[src/rtl/rca_pkg.sv]
// Shared slice width and sequencer state encoding for the nibble-serial adder.
package rca_pkg;
  localparam int RCA_W = 4;

  typedef enum logic [1:0] {
    IDLE = 2'd0,
    RUN  = 2'd1,
    DONE = 2'd2
  } state_t;
endpackage

[src/rtl/rca_seq_adder_ctrl_if.sv]
// Requester-side bundle: start/done handshake, operands in, result out.
interface rca_seq_adder_ctrl_if #(
  parameter int NIBBLES = 4
);
  localparam int W = 4 * NIBBLES;

  logic         start;
  logic         sub;
  logic [W-1:0] a;
  logic [W-1:0] b;
  logic         cin;
  logic         ready;
  logic         busy;
  logic         done;
  logic [W-1:0] sum;
  logic         cout;

  modport master (
    output start, sub, a, b, cin,
    input  ready, busy, done, sum, cout
  );

  modport slave (
    input  start, sub, a, b, cin,
    output ready, busy, done, sum, cout
  );
endinterface

[src/rtl/rca.sv]
// Combinational ripple-carry adder slice; zero latency, no flow control.
import rca_pkg::*;

module rca #(
  parameter int W = RCA_W
) (
  input  logic [W-1:0] i0,
  input  logic [W-1:0] i1,
  input  logic         cin,
  output logic [W-1:0] o,
  output logic         cout
);
  logic [W:0] c;

  assign c[0] = cin;

  for (genvar i = 0; i < W; i++) begin : g_fa
    assign o[i]   = i0[i] ^ i1[i] ^ c[i];
    assign c[i+1] = (i0[i] & i1[i]) | (c[i] & (i0[i] ^ i1[i]));
  end

  assign cout = c[W];
endmodule

[src/rtl/rca_seq_adder_ctrl.sv]
// Wide add/sub by reusing one 4-bit rca, one nibble per cycle LSB first; done NIBBLES cycles
// after accept. start is taken only while ready (IDLE/DONE) and ignored while busy.
import rca_pkg::*;

module rca_seq_adder_ctrl #(
  parameter int NIBBLES = 4
) (
  input  logic                 clk,
  input  logic                 reset,
  rca_seq_adder_ctrl_if.slave  bus
);
  localparam int W  = RCA_W * NIBBLES;
  localparam int CW = $clog2(NIBBLES);

  state_t            state;
  state_t            next_state;
  logic [CW-1:0]     count;
  logic [W-1:0]      a_q;
  logic [W-1:0]      b_q;
  logic              carry_q;
  logic [W-1:0]      sum_q;
  logic              cout_q;
  logic              done_q;
  logic              accept;
  logic              last;
  logic [RCA_W-1:0]  rca_o;
  logic              rca_cout;

  assign accept = (state != RUN) && bus.start;
  assign last   = (count == CW'(NIBBLES - 1));

  rca #(.W(RCA_W)) u_rca (
    .i0   (a_q[RCA_W-1:0]),
    .i1   (b_q[RCA_W-1:0]),
    .cin  (carry_q),
    .o    (rca_o),
    .cout (rca_cout)
  );

  always_ff @(posedge clk or negedge reset) begin
    if (!reset) state <= IDLE;
    else        state <= next_state;
  end

  always_comb begin
    next_state = state;
    case (state)
      IDLE:    if (bus.start) next_state = RUN;
      RUN:     if (last)      next_state = DONE;
      DONE:    next_state = bus.start ? RUN : IDLE;
      default: next_state = IDLE;
    endcase
  end

  // Subtraction is folded into the operand load: invert b and force carry-in.
  always_ff @(posedge clk or negedge reset) begin
    if (!reset) begin
      count   <= '0;
      a_q     <= '0;
      b_q     <= '0;
      carry_q <= 1'b0;
      sum_q   <= '0;
      cout_q  <= 1'b0;
      done_q  <= 1'b0;
    end else begin
      done_q <= (state == RUN) && last;
      if (accept) begin
        a_q     <= bus.a;
        b_q     <= bus.sub ? ~bus.b : bus.b;
        carry_q <= bus.sub ? 1'b1 : bus.cin;
        count   <= '0;
      end else if (state == RUN) begin
        sum_q   <= {rca_o, sum_q[W-1:RCA_W]};
        a_q     <= {RCA_W'(0), a_q[W-1:RCA_W]};
        b_q     <= {RCA_W'(0), b_q[W-1:RCA_W]};
        carry_q <= rca_cout;
        count   <= count + CW'(1);
        if (last) cout_q <= rca_cout;
      end
    end
  end

  assign bus.ready = (state != RUN);
  assign bus.busy  = (state == RUN);
  assign bus.done  = done_q;
  assign bus.sum   = sum_q;
  assign bus.cout  = cout_q;
endmodule

[src/flat_wrapper.sv]
// flat-port wrapper written by rule: the top's interface ports become plain ports
module rca_seq_adder_ctrl_flat 
#(
  parameter int NIBBLES = 4
)
  (clk, reset, bus_start, bus_sub, bus_a, bus_b, bus_cin, bus_ready, bus_busy, bus_done, bus_sum, bus_cout);
  rca_seq_adder_ctrl_if #(.NIBBLES(NIBBLES)) bus_i ();
  input  logic clk;
  input  logic reset;
  input wire logic [$bits(bus_i.start)-1:0] bus_start;
  input wire logic [$bits(bus_i.sub)-1:0] bus_sub;
  input wire logic [$bits(bus_i.a)-1:0] bus_a;
  input wire logic [$bits(bus_i.b)-1:0] bus_b;
  input wire logic [$bits(bus_i.cin)-1:0] bus_cin;
  output wire logic [$bits(bus_i.ready)-1:0] bus_ready;
  output wire logic [$bits(bus_i.busy)-1:0] bus_busy;
  output wire logic [$bits(bus_i.done)-1:0] bus_done;
  output wire logic [$bits(bus_i.sum)-1:0] bus_sum;
  output wire logic [$bits(bus_i.cout)-1:0] bus_cout;
  assign bus_i.start = bus_start;
  assign bus_i.sub = bus_sub;
  assign bus_i.a = bus_a;
  assign bus_i.b = bus_b;
  assign bus_i.cin = bus_cin;
  assign bus_ready = bus_i.ready;
  assign bus_busy = bus_i.busy;
  assign bus_done = bus_i.done;
  assign bus_sum = bus_i.sum;
  assign bus_cout = bus_i.cout;
  rca_seq_adder_ctrl #(.NIBBLES(NIBBLES)) u_core (.clk(clk), .reset(reset), .bus(bus_i));
endmodule
[config.mk]
export PLATFORM = ihp-sg13g2
export DESIGN_NAME = rca_seq_adder_ctrl_flat
export DESIGN_NICKNAME = d
export VERILOG_FILES = /design/src/rtl/rca_pkg.sv /design/src/rtl/rca_seq_adder_ctrl_if.sv /design/src/rtl/rca.sv /design/src/rtl/rca_seq_adder_ctrl.sv /design/src/flat_wrapper.sv
export SDC_FILE = /design/constraint.sdc
export NUM_CORES = 1
export LEC_CHECK = 0
export BUFFER_PORTS_ARGS = -buffer_cell sg13g2_buf_2
export CAP_MARGIN = 15
export CELL_PAD_IN_SITES_DETAIL_PLACEMENT = 1
export CELL_PAD_IN_SITES_GLOBAL_PLACEMENT = 1
export CORE_MARGIN = 24
export CORE_UTILIZATION = 48
export DETAILED_ROUTE_END_ITERATION = 12
export PLACE_DENSITY_LB_ADDON = 0.2
export SYNTH_ARGS = -nofsm -noshare
export SYNTH_HDL_FRONTEND = slang
export SYNTH_SLANG_ARGS = --single-unit
[constraint.sdc]
create_clock -name clk -period 1.35 [get_ports clk]
set_input_delay 0.0675 -clock clk [delete_from_list [all_inputs] [get_ports clk]]
set_output_delay 0.0675 -clock clk [all_outputs]
set_load 0.01 [all_outputs]
Word-level counts from Yosys, hierarchy flattened
Cells that the tools add are included.
{"block": "op_classes", "add_sub_neg": 1, "n_eq_ne": 6, "mux": 14, "n_bitwise": 22, "n_reduce_logical": 7}
{"operator": "$mux 16", "n": 5}
{"operator": "$not 16->16", "n": 1}
{"operator": "$and 1x1->1", "n": 8}
{"operator": "$mux 2", "n": 4}
{"operator": "$xor 1x1->1", "n": 8}
{"operator": "$pmux 2 s3", "n": 1}
{"operator": "$eq 2x2->1 const B", "n": 2}
{"operator": "$mux 1", "n": 4}
{"operator": "$ne 2x1->1 const B", "n": 2}
{"operator": "$or 1x1->1", "n": 4}
{"operator": "$reduce_and 2->1", "n": 2}
{"operator": "$reduce_and 3->1", "n": 1}
{"operator": "$add 2x1->2 const B", "n": 1}
{"operator": "$eq 2x1->1 const B", "n": 1}
{"operator": "$logic_and 1x1->1", "n": 2}
{"operator": "$logic_not 2->1", "n": 1}
{"operator": "$ne 2x2->1 const B", "n": 1}
{"operator": "$reduce_bool 2->1", "n": 1}
{"operator": "$not 1->1", "n": 1}
{"block": "totals", "regBits": 55, "input_bits": 37}

Depth between registers and ports, before layout
Gate-level depths: netlist of run 1.
{"block": "depth", "word_depth": 11, "ltp_mapped": 6, "depth_no_buf": 5}

Hierarchy
A second synthesis of run 1 with hierarchy kept.
{"block": "hier_totals", "cells_unflattened": 250, "hier_area_um2": 4953.3}
{"module": "rca_seq_adder_ctrl", "n_inst": 1, "cells_each": 228, "area_each_um2": 4712.0, "seq_area_each_um2": 2694.4}
{"module": "rca", "n_inst": 1, "cells_each": 22, "area_each_um2": 241.3, "seq_area_each_um2": 0.0}

Worst setup path after synthesis of run 1
OpenSTA, ideal clock, no wires.
{"block": "synth_timing", "path_type": "register -> register", "startpoint": "register u_core.b_q[0]", "endpoint": "register u_core.sum_q[15] (netlist: u_core.bus.sum[15])", "setup_ns": 0.121, "t_arrival_ns": 0.782, "required_time_ns": 1.229, "path_slack_ns": 0.447, "stages_incl_launch_ff": 5, "n_path_buf": 0, "path_cell_list": "dfrbpq_1 o21ai_1 a21oi_2 or4_1 nand3_1"}
{"block": "synth_between", "elab_chain_cells": 8, "word_cells_on_any_way": 9, "cone_classes": "bitwise: 9"}
{"element": "start, declared", "line_no": "rca_seq_adder_ctrl.sv:19", "source": "logic [W-1:0] b_q;"}
{"element": "start signal, assigned", "line_no": "rca_seq_adder_ctrl.sv:69", "source": "b_q <= bus.sub ? ~bus.b : bus.b;"}
{"element": "start signal, assigned", "line_no": "rca_seq_adder_ctrl.sv:75", "source": "b_q <= {RCA_W'(0), b_q[W-1:RCA_W]};"}
{"element": "$xor 1x1->1", "line_no": "rca.sv:19", "source": "assign c[i+1] = (i0[i] & i1[i]) | (c[i] & (i0[i] ^ i1[i]));"}
{"element": "$and 1x1->1", "line_no": "rca.sv:19"}
{"element": "$or 1x1->1 *", "line_no": "rca.sv:19"}
{"element": "$and 1x1->1 *", "line_no": "rca.sv:19"}
{"element": "$or 1x1->1 *", "line_no": "rca.sv:19"}
{"element": "$and 1x1->1 *", "line_no": "rca.sv:19"}
{"element": "$or 1x1->1 *", "line_no": "rca.sv:19"}
{"element": "$xor 1x1->1 *", "line_no": "rca.sv:18", "source": "assign o[i] = i0[i] ^ i1[i] ^ c[i];"}
{"element": "end signal, assigned", "line_no": "rca_seq_adder_ctrl.sv:73", "source": "sum_q <= {rca_o, sum_q[W-1:RCA_W]};"}
{"element": "end, declared", "line_no": "rca_seq_adder_ctrl.sv:21", "source": "logic [W-1:0] sum_q;"}
Every way passes the cells marked *; elsewhere a longest branch is shown, timed or not.
A chain may end at the register's enable or synchronous reset.

Worst setup path in the final report of run 1
{"block": "layout_timing", "startpoint": "register u_core.state[1]", "endpoint": "output bus_busy"}
{"block": "layout_between", "elab_chain_cells": 1}
{"element": "start, declared", "line_no": "rca_seq_adder_ctrl.sv:15", "source": "state_t state;"}
{"element": "start signal, assigned", "line_no": "rca_seq_adder_ctrl.sv:42", "source": "else state <= next_state;"}
{"element": "$eq 2x1->1", "line_no": "rca_seq_adder_ctrl.sv:84", "source": "assign bus.busy = (state == RUN);"}
{"element": "end, declared", "line_no": "flat_wrapper.sv:16", "source": "output wire logic [$bits(bus_i.busy)-1:0] bus_busy;"}
Every way passes these cells.

==> results.md, run 1 <==
* WL final at 9.66 mm
* R2R Path Start: u_core.b_q[0]
* Residual DRC at 0
* Worst-path fanout max at 8
* Fin area at 0.00575 mm2
* Antenna Cells at 0
* Syn_area_per_cell at 17.3 um2
* Hold EP: u_core.a_q[13]
* Crit-path cells: nand2b_2 > inv_2 > buf_1 > buf_1 > buf_2
* PortBufs at 56
* RSZ-0062 raised after global routing: no
* Row count at 26
* Top cell type by total area after synthesis: dfrbpq_1
* Switching Share at 26.9%
* Clock Path Buffers at 2
* LEAKAGE at 258 nW
* Routed Antenna Nets at 0
* Worst setup SP type: flop
* Psw at 1.60 mW
* Final min period at 1150 ps
* Initial antenna violation count at 0
* Required @ worst endpoint at 1280 ps
* Hold Violations, Final at 0
* Synthesis-stage register bit count at 55
* Status: finished, final reports clean
* Max-cap violations at 0
* Total GRT Usage at 6.16%
* Max-fanout violation count at 0
* Worst skew pair latency at 230 ps
* P_int at 4.34 mW
* Core area at 0.00995 mm2
* Placed Instances at 365
* Synthesis-to-layout area growth at 16.3%
* Critical path arrival at 1080 ps
* H-tree depth at 3
* WS Path Type: flop to output port
* Top-count cell post-synth: dfrbpq_1
* TNS Setup at 0 ps
* Sequential Power Share at 59.7%
* Reg2reg setup slack at 260 ps
* Post-layout net count at 414
* Tap Count at 0
* Power Density at 1030 mW/mm2
* CP endpoint kind: output port
* Fill count at 666
* CTS buffer count at 9
* Initial core utilization at 49.6%
* Yosys synthesis warning count at 1
* Dpl ws at 305 ps
* Post-DR vias/cell at 5.83
* Clock transition at path regs at 50 ps
* Hold Crit Class: input port to flop
* Vias post-DR at 2192
* Vias in the first global route at 2388
* Mapped cell area at 0.00494 mm2
* Placed Area at 0.00559 mm2
* Worst path top cell family by delay: buffers and inverters
* CTS Sinks at 55
* Final Cycle Share at 85.1%
* Dpl hpwl at 7.86 mm
* Die W at 149 um
* Final setup margin at 201 ps
* GR Overflow Total at 0
* CP peak stage delay at 190 ps
* Buf+Inv Stages, Crit Path at 4
* Ranking of synthesized cells by area: dfrbpq_1 (55%), o21ai_1 (9.9%), nand2_1 (7.9%), xnor2_1 (5.6%), mux2_1 (4.4%)
* Die H at 149 um
* Post-Syn Nets at 323
* CTS resizes at 0
* Die area at 0.0223 mm2
* Share of Yosys cell area claimed by the top area cell type at 54.6%
* Final setup violation count at 0
* Final Non-Filler Cells at 376
* R2r endpoint: u_core.carry_q
* VDD IR max at 10.8 mV
* Routed wirelength normalized by instance count at 25.7 um
* Global-route wire length before repair at 15.6 mm
* IO Count at 57
* Clock network fraction of total power at 9.8%
* RePlAce Congestion at 0.491
* Slowest CP cell: buf_1
* Combinational share of power at 30.6%
* Seq/Total Area, Yosys at 54.6%
* Maximum clock rate at 870 MHz
* Worst slew pin tran at 247 ps
* Most common cell on crit path: buf_1
* Hold Startpoint: bus_a[13]
* DR iter-0 viols at 81
* Worst r2r path cells at 4
* Commonest cells post-synth: dfrbpq_1 (55), nand2_1 (54), o21ai_1 (54), xnor2_1 (19), a21oi_1 (17)
* CTS tree: done
* DR pass1 iterations at 4
* Clock Tree Root: buf_4
* Post-Syn Instances at 286
* Pin count of the biggest net entering global routing at 9
* Final Max Tran Viols at 0
* Slew headroom at 90.1%
* Synth Flop Type: dfrbpq_1
* Synth cell types at 25
* Clk_skew at 6.38 ps
* Share of layout cells above drive strength 1 at 19.4%
* WHS Path Cells at 3
-- area by class of cell --
cell class	instances	area [um2]	area share [%]
flip-flops and latches	55	2690	46.9
multi-input cells	209	2060	35.8
repair buffers	100	844	14.7
clock buffers	9	131	2.27
inverters	2	12.7	0.221
clock inverters	1	5.44	0.0947
-- sequential cells by signal (all words and copies together), names as in the netlist --
name,cells
u_core.state,2
u_core.bus.cout,1
u_core.carry_q,1
u_core.count,2
u_core.bus.sum,16
u_core.b_q,16
u_core.a_q,16
u_core.bus.done,1
-- through the flow --
| stage | power (mW) | util, % | hold slack, ps |
|---|---|---|---|
| finish | 5.93 | 57.7 | 7.56 |
| global route | 6.29 | 57.7 | 5.07 |
| CTS | 5.99 | 57.7 | 1.32 |
| detailed placement | 5.41 | 56.2 | 246 |
| global placement | 5.29 | 56.2 | 240 |
| floorplan | 4.72 | - | 165 |
-- worst max-delay path by stage --
stage | start | end | slack (ps) | cells past startpoint
floorplan | u_core.b_q[0] | u_core.bus.sum[15] | 450 | 4
global placement | u_core.b_q[0] | u_core.bus.cout | 370 | 4
detailed placement | u_core.b_q[0] | u_core.carry_q | 310 | 4
CTS | u_core.state[1] | bus_busy | 180 | 5
global route | u_core.state[1] | bus_busy | 80 | 5
finish | u_core.state[1] | bus_busy | 200 | 5
-- cell usage in the layout, fill, tap and decap left out --
master	n
a21o_1	1
o21ai_1	54
buf_1	39
nor2b_1	12
buf_4	9
inv_2	1
nand2b_1	7
dfrbpq_1	55
or4_1	1
xor2_1	4
mux2_1	12
buf_2	60
inv_1	2
nor4_1	4
nor2_1	9
nand3_1	3
a22oi_1	2
nand2_1	54
nor3_1	2
and2_1	3
dlygate4sd3_1	1
nand2b_2	1
nand3b_1	2
a21oi_2	2
a21oi_1	17
xnor2_1	19
-- worst min-delay path, cell delays in order --
cell and delay (ps):
buf_2 60, nand2_1 30, a21oi_1 50
-- routing by layer --
layer	global-route usage (%)	routed length [um]	vias to the layer above
Metal1	-	-	1189
Metal2	16.6	5660	980
Metal5	0	0	-
Metal4	0	58	0
Metal3	8.94	3940	23
-- power by group through the flow --
stage	clock network (mW)	logic, mW	registers [mW]
6_report	0.579	1.81	3.54
5_1_grt	0.653	2.03	3.61
4_1_cts	0.600	1.85	3.55
3_5_place_dp	0	1.83	3.58
3_3_place_gp	0	1.73	3.55
2_1_floorplan	0	1.20	3.52
-- timing repair --
action,CTS,global route
hold endpoints to repair,1,0
setup buffers,0,0
hold buffers,1,0
-- kinds of logic after synthesis --
kind of cell	synth area share, %
AOI/OAI and AO/OA	14.3
xor gates and xnor gates	6.76
buffers and inverters	3.75
DFF	54.6
muxes	4.41
and+or+nand+nor	16.2
(Power assumes the default switching activity.)
==> run 2, diff against run 1 <==
- CORE_UTILIZATION: 48 -> 40
==> run 2 against run 1 <==
First-iteration DRC count down 2.5%. Critical path depth up 1. Global-route usage down 1.1 points. Worst setup slack worse by 58 ps. Die area up 13%. Non-clock buffer count up 4. Hold slack better by 11 ps. Combinational power about the same. Highest routed layer is now Metal5. Fmax down 4.8%. Sequential share of layout area down 0.40 points.
==> results.md, run 2 (same netlist as run 1, synthesis figures left out) <==
* Final Max Tran Viols at 0
* LEAKAGE at 364 nW
* Status: finished, final reports clean
* RePlAce Congestion at 0.518
* Reg2reg setup slack at 320 ps
* Final Non-Filler Cells at 380
* Required @ worst endpoint at 1280 ps
* Synthesis-to-layout area growth at 17.3%
* Tap Count at 0
* Clock Tree Root: buf_4
* Hold EP: u_core.a_q[14]
* Most frequent cells in the layout: buf_2 (61), dfrbpq_1 (55), nand2_1 (54), o21ai_1 (54), buf_1 (40)
* Clock Path Buffers at 2
* IO Count at 57
* Hold Crit Class: input port to flop
* Fill count at 813
* CTS buffer count at 9
* Clock transition at path regs at 50 ps
* Register Area at 0.00269 mm2
* CP endpoint kind: output port
* Core area at 0.0117 mm2
* Maximum clock rate at 829 MHz
* Clk_skew at 4.07 ps
* Routed Antenna Nets at 0
* WHS Path Cells at 3
* Hold Startpoint: bus_a[14]
* TNS Setup at 0 ps
* WS Path Type: flop to output port
* Hold Violations, Final at 0
* Row count at 28
* Area of the multi-input gates at 0.00206 mm2
* VDD IR max at 23.2 mV
* Total power at 5.89 mW
* Die W at 159 um
* Worst skew pair latency at 230 ps
* Slew headroom at 90.3%
* Antenna Cells at 0
* Vias post-DR at 2149
* WHS at 18.9 ps
* Total GRT Usage at 5.04%
* Routed wirelength normalized by instance count at 24.1 um
* Worst r2r path cells at 4
* GR Overflow Total at 0
* Die area at 0.0253 mm2
* Vias in the first global route at 2375
* Post-DR vias/cell at 5.66
* Post-layout net count at 418
* Max-fanout violation count at 0
* DR pass1 iterations at 4
* Critical path arrival at 1140 ps
* Power Density at 1020 mW/mm2
* DR iter-0 viols at 79
* Residual DRC at 0
* H-tree depth at 3
* PortBufs at 56
* Setup bufs post-CTS at 0
* Finished Core Util at 49.4%
* Final Cycle Share at 89.4%
* Commonest non-fill, non-tap cell in the layout: buf_2
* R2R Path Start: u_core.b_q[0]
* Share of layout cells above drive strength 1 at 19.5%
* Max-cap violations at 0
* Global-route wire length before repair at 14.9 mm
* Die H at 159 um
* Initial antenna violation count at 0
* Final min period at 1210 ps
* RSZ-0062 raised after global routing: no
* WL final at 9.16 mm
* Initial core utilization at 42.1%
* R2r endpoint: u_core.bus.cout
* Worst slew pin tran at 243 ps
* CTS Sinks at 55
* Worst setup SP type: flop
* Dpl hpwl at 7.46 mm
* Worst-path fanout max at 8
* Placed Instances at 367
* Pin count of the biggest net entering global routing at 9
* CTS tree: done
* Final setup violation count at 0
[run 2: stage by stage]
step / cell area (um2) / worst slack [ps]
5_1_grt: 5800 / 21.6
3_3_place_gp: 5610 / 356
4_1_cts: 5790 / 66.2
3_5_place_dp: 5610 / 325
6_report: 5800 / 143
2_1_floorplan: 4940 / 447
[run 2: cell type report]
cell class / count / area share (%)
repair buffers: 104 / 15.4
clock inverters: 1 / 0.0939
multi-input cells: 209 / 35.5
flip-flops and latches: 55 / 46.5
clock buffers: 9 / 2.25
inverters: 2 / 0.219
[run 2: worst max path at each step]
stage                               endpoint            start  depth (start not counted)  slack [ps]
after floorplan           u_core.bus.sum[15]    u_core.b_q[0]                          4         450
after global placement       u_core.bus.cout    u_core.b_q[0]                          4         360
after detailed placement      u_core.a_q[14]  u_core.state[1]                          6         330
after CTS                           bus_busy  u_core.state[1]                          6          70
after global routing                bus_busy  u_core.state[0]                          6          20
final                               bus_busy  u_core.state[1]                          6         140
[run 2: power by group]
group | internal [mW] | switching (mW)
sequential | 3.21 | 0.322
clock | 0.248 | 0.323
combinational | 0.891 | 0.893
total | 4.35 | 1.54
[run 2: routing by layer]
metal   GRT usage (%)  up-vias  wire length, um
Metal5              0        -                5
Metal4              0        2               45
Metal3           8.29       17             4200
Metal2           12.3      934             4920
Metal1              -     1196                -
[run 2: critical path, cell delays in order (launching register included)]
cell	delay, ps
dfrbpq_1	170
nand2b_2	150
inv_2	90
buf_1	140
buf_2	140
buf_1	120
buf_2	100
[run 2: what timing repair did]
item / CTS / global route
hold buffers: 3 / 0
resized for setup: 0 / 1
hold endpoints to repair: 3 / 0
endpoints found under the setup margin: 0 / 1
==> run 3, diff against run 2 <==
- BUFFER_PORTS_ARGS: -buffer_cell sg13g2_buf_2 -> -buffer_cell sg13g2_buf_4
==> run 3 against run 2 <==
Cell count shrank 1.1%. Core utilization grew 2.4 points. Worst setup slack gained 26 ps. First-iteration DRC count shrank 5.1%. Via count is essentially flat. Largest cell class unchanged. Clock skew is essentially flat. Flip-flop and latch count is the same. Largest power group unchanged. Non-clock buffer count shrank 4. Combinational power grew 9.6%. Clock-buffer cell count is the same.
==> results.md, run 3 (same netlist as run 1, synthesis figures left out) <==
* Status: finished, final reports clean
* Post-layout net count at 414
* DR pass1 iterations at 4
* Hold Violations, Final at 0
* Tap Count at 0
* Worst slew pin tran at 240 ps
* Vias post-DR at 2151
* RePlAce Congestion at 0.513
* Worst setup SP type: flop
* Total GRT Usage at 5.21%
* WS Path Type: flop to output port
* Final min period at 1180 ps
* CTS tree: done
* Required @ worst endpoint at 1280 ps
* DR WL Metal3 at 4.27 mm
* Dpl hpwl at 7.52 mm
* Hold Crit Class: input port to flop
* Final Max Tran Viols at 0
* Fill count at 793
* Dpl ws at 317 ps
* Finished Core Util at 51.8%
* Most frequent cells in the layout: buf_4 (65), dfrbpq_1 (55), nand2_1 (54), o21ai_1 (54), buf_1 (38)
* Synthesis-to-layout area growth at 23.1%
* Power Density at 999 mW/mm2
* Clock Tree Root: buf_4
* LEAKAGE at 358 nW
* Area of the multi-input gates at 0.00206 mm2
* H-tree depth at 3
* Max-cap violations at 0
* Routed Antenna Nets at 0
* Register Area at 0.00269 mm2
* Post-DR vias/cell at 5.72
* Routed wirelength normalized by instance count at 24.9 um
* Final setup margin at 169 ps
* Die H at 159 um
* Initial core utilization at 42.1%
* Die W at 159 um
* Setup bufs post-CTS at 0
* Total power at 6.08 mW
* Maximum clock rate at 847 MHz
* Final setup violation count at 0
* Worst skew pair latency at 230 ps
* RSZ-0062 raised after global routing: no
* GR Overflow Total at 0
* Initial antenna violation count at 0
* Antenna Cells at 0
* Buf+Inv Stages, Crit Path at 5
* Die area at 0.0253 mm2
* Max-fanout violation count at 0
* Worst path top cell family by delay: buffers and inverters
* Row count at 28
* Clk_skew at 4.12 ps
* WL final at 9.36 mm
* Vias in the first global route at 2415
* CP peak stage delay at 180 ps
* Global-route wire length before repair at 15.2 mm
* Critical path arrival at 1110 ps
* Final Cycle Share at 87.4%
* Metal4 routed WL at 116 um
* Clock Path Buffers at 2
* Crit-path cells: nand2b_2 > inv_2 > buf_8 > buf_1 > buf_2 > buf_4
* CTS buffer count at 9
* IO Count at 57
* Slew headroom at 90.4%
* Pin count of the biggest net entering global routing at 9
* CTS Sinks at 55
* DR iter-0 viols at 75
* CP endpoint kind: output port
* Clock transition at path regs at 50 ps
* PortBufs at 56
* Worst r2r path cells at 4
* Commonest non-fill, non-tap cell in the layout: buf_4
* DRT Metal2 WL at 4.98 mm
* WHS at 22.3 ps
* Worst-path fanout max at 8
* Slowest CP cell: dfrbpq_1
* WHS Path Cells at 3
* VDD IR max at 10.4 mV
* TNS Setup at 0 ps
* Share of layout cells above drive strength 1 at 19.1%
* Residual DRC at 0
* Critical path depth at 6
* Core area at 0.0117 mm2
## run 3: cell types whose count changed in the layout (fill, tap and decap cells not counted)
cell   delta
buf_1     -2
buf_2    -59
buf_8     +1
buf_4    +56
## run 3: where the power goes
| part | switching (mW) | internal [mW] | total (mW) |
|---|---|---|---|
| registers | 0.341 | 3.21 | 3.55 |
| logic | 0.897 | 1.05 | 1.95 |
| clock network | 0.328 | 0.248 | 0.576 |
| total | 1.57 | 4.51 | 6.08 |
## run 3: cell type report
cell class / instances / share of cell area, %
Inverter: 2 / 0.209
Clock inverter: 1 / 0.0895
Timing Repair Buffer: 100 / 19.4
Sequential cell: 55 / 44.3
Clock buffer: 9 / 2.15
Multi-Input combinational cell: 209 / 33.9
## run 3: final timing paths
path / end / startpoint / slack, ps
max: bus_busy / u_core.state[1] / 170
min: u_core.a_q[14] / bus_a[14] / 20
max reg2reg: u_core.bus.sum[6] / u_core.state[1] / 320
min reg2reg: u_core.a_q[1] / u_core.a_q[5] / 290
max in group asynchronous: u_core.bus.sum[12] / reset / 850
min in group asynchronous: u_core.b_q[11] / reset / 50
## run 3: layer usage
| metal | vias up | global-route usage, % | part of all wire [%] |
|---|---|---|---|
| Metal2 | 940 | 12.8 | 53 |
| Metal1 | 1193 | - | - |
| Metal3 | 18 | 8.52 | 46 |
| Metal5 | - | 0 | 0 |
| Metal4 | 0 | 0 | 1.2 |
## run 3: per-stage QoR
stage	std cells	area, um2
after floorplan	286	4940
after global placement	363	5890
after detailed placement	363	5890
after CTS	375	6060
after global routing	376	6080
final	376	6080
## run 3: what timing repair did
item,in CTS,in global routing
resized for setup,0,1
endpoints found under the hold margin,2,1
setup endpoints to repair,0,1
hold buffers,2,1
## run 3: worst reg2reg max path, stage by stage (launching register included)
cell	delay [ps]
dfrbpq_1	180
nand2b_2	120
buf_1	170
buf_1	230
mux2_1	210
